### config.mk
export PLATFORM = asap7
export DESIGN_NAME = reg_bank_flat
export DESIGN_NICKNAME = d
export VERILOG_FILES = /design/src/rtl/cpu_pkg.sv /design/src/rtl/reg_bank_if.sv /design/src/rtl/reg_bank_rdport.sv /design/src/rtl/reg_bank.sv /design/src/flat_wrapper.sv
export SDC_FILE = /design/constraint.sdc
export NUM_CORES = 2
export LEC_CHECK = 0
export BUFFER_PORTS_ARGS = -buffer_cell BUFx2_ASAP7_75t_R
export CORE_UTILIZATION = 30
export CORNER = WC
export DETAILED_ROUTE_END_ITERATION = 6
export SLEW_MARGIN = 20
export SYNTH_ARGS = -nofsm -noshare
export SYNTH_HDL_FRONTEND = slang
export SYNTH_SLANG_ARGS = --single-unit
### constraint.sdc
# times in ps, capacitances in fF
create_clock -name clk -period 460 [get_ports clk]
set_input_delay 69 -clock clk [delete_from_list [all_inputs] [get_ports clk]]
set_output_delay 69 -clock clk [all_outputs]
set_load 1 [all_outputs]
### src/rtl/cpu_pkg.sv
// rtl/cpu_pkg.sv - shared CPU constants and datapath typedefs
package cpu_pkg;

    localparam logic [4:0]  REG_ZERO = 5'd0;
    localparam logic [4:0]  REG_SP   = 5'd29;
    localparam logic [4:0]  REG_RA   = 5'd31;
    localparam logic [31:0] SP_RESET = 32'd227;

    typedef logic [4:0]  reg_addr_t;
    typedef logic [31:0] word_t;

endpackage

### src/rtl/reg_bank_if.sv
// rtl/reg_bank_if.sv - register file write/read port bundle
interface reg_bank_if #(
    parameter int DATA_W = 32,
    parameter int ADDR_W = 5
);
    logic              reg_write;
    logic [ADDR_W-1:0] write_reg;
    logic [DATA_W-1:0] write_data;
    logic [ADDR_W-1:0] read_reg1;
    logic [ADDR_W-1:0] read_reg2;
    logic [DATA_W-1:0] read_data1;
    logic [DATA_W-1:0] read_data2;

    modport master (
        output reg_write, write_reg, write_data, read_reg1, read_reg2,
        input  read_data1, read_data2
    );

    modport slave (
        input  reg_write, write_reg, write_data, read_reg1, read_reg2,
        output read_data1, read_data2
    );
endinterface

### src/rtl/reg_bank_rdport.sv
// rtl/reg_bank_rdport.sv - one registered read port with write bypass and r0 override
module reg_bank_rdport #(
    parameter int DATA_W = 32,
    parameter int ADDR_W = 5
) (
    input  logic              clk,
    input  logic              reset_n,
    input  logic              reg_write,
    input  logic [ADDR_W-1:0] write_reg,
    input  logic [DATA_W-1:0] write_data,
    input  logic [ADDR_W-1:0] read_reg,
    input  logic [DATA_W-1:0] stored,
    output logic [DATA_W-1:0] read_data
);
    logic              hit;
    logic [DATA_W-1:0] next_data;

    // r0 wins over the bypass so a discarded write to r0 never leaks out
    always_comb begin
        hit       = reg_write && (write_reg != '0) && (write_reg == read_reg);
        next_data = stored;
        if (read_reg == '0) begin
            next_data = '0;
        end else if (hit) begin
            next_data = write_data;
        end
    end

    always_ff @(posedge clk or negedge reset_n) begin
        if (!reset_n) begin
            read_data <= '0;
        end else begin
            read_data <= next_data;
        end
    end
endmodule

### src/rtl/reg_bank.sv
// rtl/reg_bank.sv - 32-entry register file, one write port, two registered read ports
module reg_bank
    import cpu_pkg::*;
#(
    parameter int DATA_W = 32,
    parameter int ADDR_W = 5
) (
    input  logic       clk,
    input  logic       reset_n,
    reg_bank_if.slave  bus
);
    localparam int DEPTH = 2 ** ADDR_W;

    logic [DATA_W-1:0] regs [DEPTH];
    logic [DATA_W-1:0] stored1;
    logic [DATA_W-1:0] stored2;

    // stack pointer comes out of reset pointing at its initial top
    always_ff @(posedge clk or negedge reset_n) begin
        if (!reset_n) begin
            for (int i = 0; i < DEPTH; i++) begin
                regs[i] <= (i == int'(REG_SP)) ? DATA_W'(SP_RESET) : '0;
            end
        end else if (bus.reg_write && (bus.write_reg != '0)) begin
            regs[bus.write_reg] <= bus.write_data;
        end
    end

    assign stored1 = regs[bus.read_reg1];
    assign stored2 = regs[bus.read_reg2];

    reg_bank_rdport #(.DATA_W(DATA_W), .ADDR_W(ADDR_W)) u_rdport1 (
        .clk        (clk),
        .reset_n    (reset_n),
        .reg_write  (bus.reg_write),
        .write_reg  (bus.write_reg),
        .write_data (bus.write_data),
        .read_reg   (bus.read_reg1),
        .stored     (stored1),
        .read_data  (bus.read_data1)
    );

    reg_bank_rdport #(.DATA_W(DATA_W), .ADDR_W(ADDR_W)) u_rdport2 (
        .clk        (clk),
        .reset_n    (reset_n),
        .reg_write  (bus.reg_write),
        .write_reg  (bus.write_reg),
        .write_data (bus.write_data),
        .read_reg   (bus.read_reg2),
        .stored     (stored2),
        .read_data  (bus.read_data2)
    );
endmodule
### src/flat_wrapper.sv
// flat-port wrapper written by rule: the top's interface ports become plain ports
module reg_bank_flat import cpu_pkg::*;
#(
    parameter int DATA_W = 32,
    parameter int ADDR_W = 5
)
  (clk, reset_n, bus_reg_write, bus_write_reg, bus_write_data, bus_read_reg1, bus_read_reg2, bus_read_data1, bus_read_data2);
  reg_bank_if #(.DATA_W(DATA_W), .ADDR_W(ADDR_W)) bus_i ();
  input  logic clk;
  input  logic reset_n;
  input wire logic [$bits(bus_i.reg_write)-1:0] bus_reg_write;
  input wire logic [$bits(bus_i.write_reg)-1:0] bus_write_reg;
  input wire logic [$bits(bus_i.write_data)-1:0] bus_write_data;
  input wire logic [$bits(bus_i.read_reg1)-1:0] bus_read_reg1;
  input wire logic [$bits(bus_i.read_reg2)-1:0] bus_read_reg2;
  output wire logic [$bits(bus_i.read_data1)-1:0] bus_read_data1;
  output wire logic [$bits(bus_i.read_data2)-1:0] bus_read_data2;
  assign bus_i.reg_write = bus_reg_write;
  assign bus_i.write_reg = bus_write_reg;
  assign bus_i.write_data = bus_write_data;
  assign bus_i.read_reg1 = bus_read_reg1;
  assign bus_i.read_reg2 = bus_read_reg2;
  assign bus_read_data1 = bus_i.read_data1;
  assign bus_read_data2 = bus_i.read_data2;
  reg_bank #(.DATA_W(DATA_W), .ADDR_W(ADDR_W)) u_core (.clk(clk), .reset_n(reset_n), .bus(bus_i));
endmodule
After elaboration in Yosys (flattened, before gate mapping). Cells that the tools add are included. Widths: inputs -> output; s select.

Bits in latches: 0. Input bits: 50. Bits in writable memories: 0. Output and inout bits: 64. Flip-flop bits (word level): 1088. Memories: 0. Bits in read-only memories: 0.

$add $sub $neg: 0. Div/mod/pow operators: 0. Muxes and demuxes: 13. Reductions and logical operators: 7. Shifts and indexed selects: 0. Equality and inequality tests: 2. Bitwise operators: 3. Multiply operators: 0. Magnitude comparators: 4.

Operator list (count): $bwmux 1024 (1); $bmux 32 s5 (2); $mux 32 (9); $demux 32 s5 (1); $ge 6x6->1 const B (3); $not 5->6 (3); $eq 5x5->1 (2); $logic_not 5->1 (2); $lt 6x1->1 const B (1); $reduce_bool 5->1 (1); $logic_and 1x1->1 (4).

Logic depth before layout (Yosys ltp).
Depth after elaboration: 6. Gate-level depth with buffers: 10. Mapped depth without buffers: 6.

Cells and area by module. A second synthesis with hierarchy kept.

Cell total of the unflattened synthesis: 7233. Area, all modules: 977.414 um2.

By module, submodules not included: reg_bank (cells an instance 6847, area an instance 921.952 um2, sequential area each 376.047 um2, times used 1); reg_bank_rdport (cells an instance 193, area an instance 27.731 um2, sequential area each 12.131 um2, times used 2).

Worst setup path before layout. No wires, ideal clock.

Kind: in2reg. From: input bus_write_reg[4]. To: register u_core.regs[371] (netlist bit). Setup slack: -0.7 ps. Data required time: 426.0 ps. Arrival time: 426.7 ps. Stages on the path: 10. Path buffers: 4. Cell sequence: BUFx3 OR3x1 BUFx3 OAI21x1 NOR2x2 AND2x4 BUFx12f BUFx12f NOR2x1 AO21x2.

Word-level cells in the longest chain between the ends: 6. Elaborated cells between the ends (all ways): 9. Those cells by class: order compare (2); mux (3); bitwise (1); reduce/logical (3).

RTL lines: start, declared (RTL line flat_wrapper.sv:12) `input wire logic [$bits(bus_i.write_reg)-1:0] bus_write_reg;`; $not 5->6 (not written as such) (RTL line reg_bank.sv:25) `regs[bus.write_reg] <= bus.write_data;`; $ge 6x6->1 (not written as such) or $lt 6x1->1 (tied branches) (RTL line reg_bank.sv:25); $logic_and 1x1->1 (not written as such) (RTL line reg_bank.sv:25); $mux 32 (not written as such) (RTL line reg_bank.sv:25); $demux 32 s5 (RTL line reg_bank.sv:25); $bwmux 1024 (RTL line reg_bank.sv:25); end signal, assigned by index (RTL line reg_bank.sv:22) `regs[i] <= (i == int'(REG_SP)) ? DATA_W'(SP_RESET) : '0;`; end signal, assigned by index (RTL line reg_bank.sv:25); end, declared (RTL line reg_bank.sv:14) `logic [DATA_W-1:0] regs [DEPTH];`.

Several ways; a longest one is shown, not always the timed one. A chain may end at the register's enable or synchronous reset.

Final worst setup path.
From: input bus_read_reg1[1]. To: register u_core.u_rdport1.read_data[14].

Word-level cells in the longest chain between the ends: 6. Elaborated cells between the ends (all ways): 9. Those cells by class: eq/ne (1); mux (5); bitwise (1); reduce/logical (2).

RTL lines: start, declared (RTL line flat_wrapper.sv:14) `input wire logic [$bits(bus_i.read_reg1)-1:0] bus_read_reg1;`; $not 5->6 (not written as such) (RTL line reg_bank.sv:29) `assign stored1 = regs[bus.read_reg1];`; $bmux 32 s5 (RTL line reg_bank.sv:29); $mux 32 (not written as such) (2 in series) (RTL line reg_bank.sv:29); $mux 32 (RTL line reg_bank_rdport.sv:24) `end else if (hit) begin`; $mux 32 * (RTL line reg_bank_rdport.sv:22) `if (read_reg == '0) begin`; end signal, assigned (RTL line reg_bank_rdport.sv:33) `read_data <= next_data;`; end, declared (RTL line reg_bank_rdport.sv:13) `output logic [DATA_W-1:0] read_data`.

Every way passes the cells marked *; elsewhere a longest branch is shown, timed or not. The select of a mux whose other input is x is not followed.

==> out/metrics.csv <==
stage;metric;value;unit
routing;Routed WL;33.81;mm
floorplan;I/O pin count;114;
routing;vias per cell;8.574;
power;PwrDens;7059;nW/um^2
grt;first-pass GRT wire length;46.10;mm
yosys;synthesized flop and latch total;1056;
yosys;synthesized cell area;950.5;sq um
sta;setup TNS;0;ps
sta;fin. max-slew vios;0;
routing;Vias;78180;
routing;Detailed Route Iter0 Violations;2575;
clock_network;hold_buf cts;18;
sta;Worst-Margin Slew;235.0;ps
grt;GRT Resource Usage Total;0.1145;
place;DP Wirelength;23.74;mm
routing;# DRC;0;
clock_network;clk sink count;1056;
floorplan;die area;3397;sq um
sta;final setup fails;0;
worst_setup_path;Buf+Inv Stages, Crit Path;3;
clock_network;worst-skew pair later-pin latency;138;ps
worst_setup_path;cell family with most CP delay;buffers and inverters;
sta;Final period util;0.8883;
layout;Core Util, Final;0.3430;
layout;Final nets;8491;
power;overall power;7.645;mW
floorplan;Die Y;58.29;um
yosys;synth unique cells;48;
clock_network;post_cts resized;0;
yosys;sequential area share after synthesis;0.4211;
flow_run;Max Cap Viol;0;
power;Peak VDD IR;0.003630;V
layout;most frequent cells in the layout;1253 x AO21x1, 1056 x DFFASRHQNx1, 1056 x TIEHIx1;
power;LEAKAGE;10440;nW
hold_path;worst hold path class;primary input to register;
worst_setup_path;Arrival @ worst endpoint;500;ps
sta;clock skew;13.13;ps
routing;Routed wire per std cell;3.708;um
floorplan;initial cell density of the core;0.3011;
floorplan;Die X;58.29;um
layout;growth of design area from synthesis to finish;13.93;%
clock_network;clk slew on worst S/H paths;22;ps
floorplan;core footprint;3157;sq um
layout;fill count;14510;
yosys;adder-cell share of the synthesized area;0;
grt;GR Overflow Total;0;
yosys;compound-gate portion of the synthesized area;0.2615;
yosys;Post-synth ARST share;1.000;
clock_network;CTS tree;done;
yosys;synthesized-area fraction occupied by xor and xnor cells;0.001687;
clock_network;CTS Buf Count;69;
worst_setup_path;Critical Path Source Type;primary input;
floorplan;row cnt;208;
clock_network;CTS root buf;BUFx16f;
worst_setup_path;CP Max Fanout;9;
worst_setup_path;Slowest-stage cell, CP;BUFx2;
yosys;Ys Warns;1;
grt;largest net degree at the start of global routing;61;
yosys;Syn Inst Count;7139;
yosys;Synth Area per Inst;0.1331;sq um
worst_setup_path;worst path required time;551;ps
sta;Max Freq;2447;MHz
worst_setup_path;CP Capture Type;register;
routing;Final ANT Viol Nets;0;
sta;Slew headroom;0.2657;
place;gpl congestion;0.6184;
worst_setup_path;Crit Reg-Reg Startpoint;u_core.regs[923]$_DFFE_PN0P_;
worst_setup_path;Cell Chain, Critical Path;BUFx8 > BUFx6f > XOR2x2 > OR5x1 > NOR2x2 > BUFx2 > AO32x1;
routing;first-pass iteration count of the detailed router;6;
layout;Ant. Diodes;0;
place;number of port buffers;113;
yosys;simple-gate portion of the synthesized area;0.2275;
yosys;combinational family with the most area after synthesis;compound AO/OA/AOI/OAI gates;
yosys;top_reg_cell synth;DFFASRHQNx1;
worst_setup_path;kind of critical path;primary input to register;
sta;Fin. Hold Viols;0;
layout;commonest non-fill, non-tap cell in the layout;AO21x1;
worst_setup_path;crit-path max cell delay;91;ps
worst_setup_path;worst setup path startpoint;bus_read_reg1[1];
grt;vias in the first global route;64380;
clock_network;worst-case clock buffer depth;3;
clock_network;H-tree depth;3;
hold_path;hold_sp;bus_write_data[31];
layout;share of layout cells above drive strength 1;0.2752;
outcome;status;finished, final reports clean;
sta;min cycle time layout;408.6;ps
clock_network;postcts setup bufs;0;
sta;RSZ-0062 raised after global routing;false;
cell families after synthesis:
kind of cell | Yosys count
DFF | 1056
and+or+nand+nor | 2448
xor gates and xnor gates | 10
other | 1
buffers and inverters | 1230
AOI/OAI and AO/OA | 2394
Yosys cell counts (46+ instances only):
cell / n / share of area
AO22x1: 46 / 0.0064
NAND2x1: 567 / 0.052
AOI22x1: 73 / 0.011
AO32x1: 46 / 0.0056
AND2x2: 448 / 0.041
BUFx3: 61 / 0.0056
DFFASRHQNx1: 1056 / 0.42
AO21x2: 196 / 0.021
AND3x1: 89 / 0.0082
OR3x1: 208 / 0.019
INVx1: 504 / 0.023
NOR2x1: 1026 / 0.094
OA211x2: 508 / 0.062
AO221x1: 77 / 0.012
BUFx2: 590 / 0.045
OA21x2: 74 / 0.0079
AO21x1: 1253 / 0.12
layout make-up:
type / count / area (sq um) / share of cell area
repair buffers: 896 / 91.29 / 0.08429
well taps: 626 / 18.25 / 0.01686
inverters: 510 / 22.79 / 0.02104
clock inverters: 22 / 2.391 / 0.002208
tie cells: 1056 / 46.19 / 0.04265
clock buffers: 100 / 35.28 / 0.03258
multi-input cells: 4852 / 466.5 / 0.4307
flip-flops and latches: 1056 / 400.3 / 0.3696
worst reg2reg max path, stage delays in order (launching register included):
cell and delay [ps]:
DFFASRHQNx1 110, AND2x2 46, AO21x1 34, OA211x2 53
OR3x1 47, AO32x1 48, OAI21x1 20
stage by stage:
step	hold WS (ps)	area, sq um	setup slack (ps)	instances
final	25.95	1083	51.40	9118
after global routing	13.90	1083	31.81	9118
after CTS	0.03397	1082	31.13	9110
after detailed placement	85.96	1043	-69.21	8970
after global placement	87.02	1043	-68.01	8970
after floorplan	26.16	996.7	0.03167	8194
metal layers:
layer	global-route usage	wire length (um)
M3	0.2344	16370
M6	0	2
M5	0.02227	1013
M2	0.2643	11290
M4	0.03793	5129
M7	0	0
sequential cells by signal, summed over array words and instances, names as in the netlist:
name	flops
u_core.regs	992
u_core.u_rdport1.read_data	32
u_core.u_rdport2.read_data	32
power by group:
part / switching [mW] / leakage [nW] / internal (mW)
Combinational: 0.974 / 6910 / 1.27
Sequential: 0.543 / 2720 / 2.65
Clock: 0.827 / 814 / 1.36
Total: 2.34 / 10400 / 5.29
final timing paths:
path | end | slack (ps) | cells after the start
min | u_core.regs[863]$_DFFE_PN0P_ | 26 | 2
min in group asynchronous | u_core.regs[786]$_DFFE_PN0P_ | 38 | 4
max | u_core.u_rdport1.read_data[14]$_DFF_PN0_ | 51 | 7
max reg2reg | u_core.u_rdport2.read_data[27]$_DFF_PN0_ | 63 | 6
max in group asynchronous | u_core.regs[360]$_DFFE_PN0P_ | 232 | 5
min reg2reg | u_core.regs[991]$_DFFE_PN0P_ | 111 | 2
No activity file was read; power rests on OpenSTA's default activity.
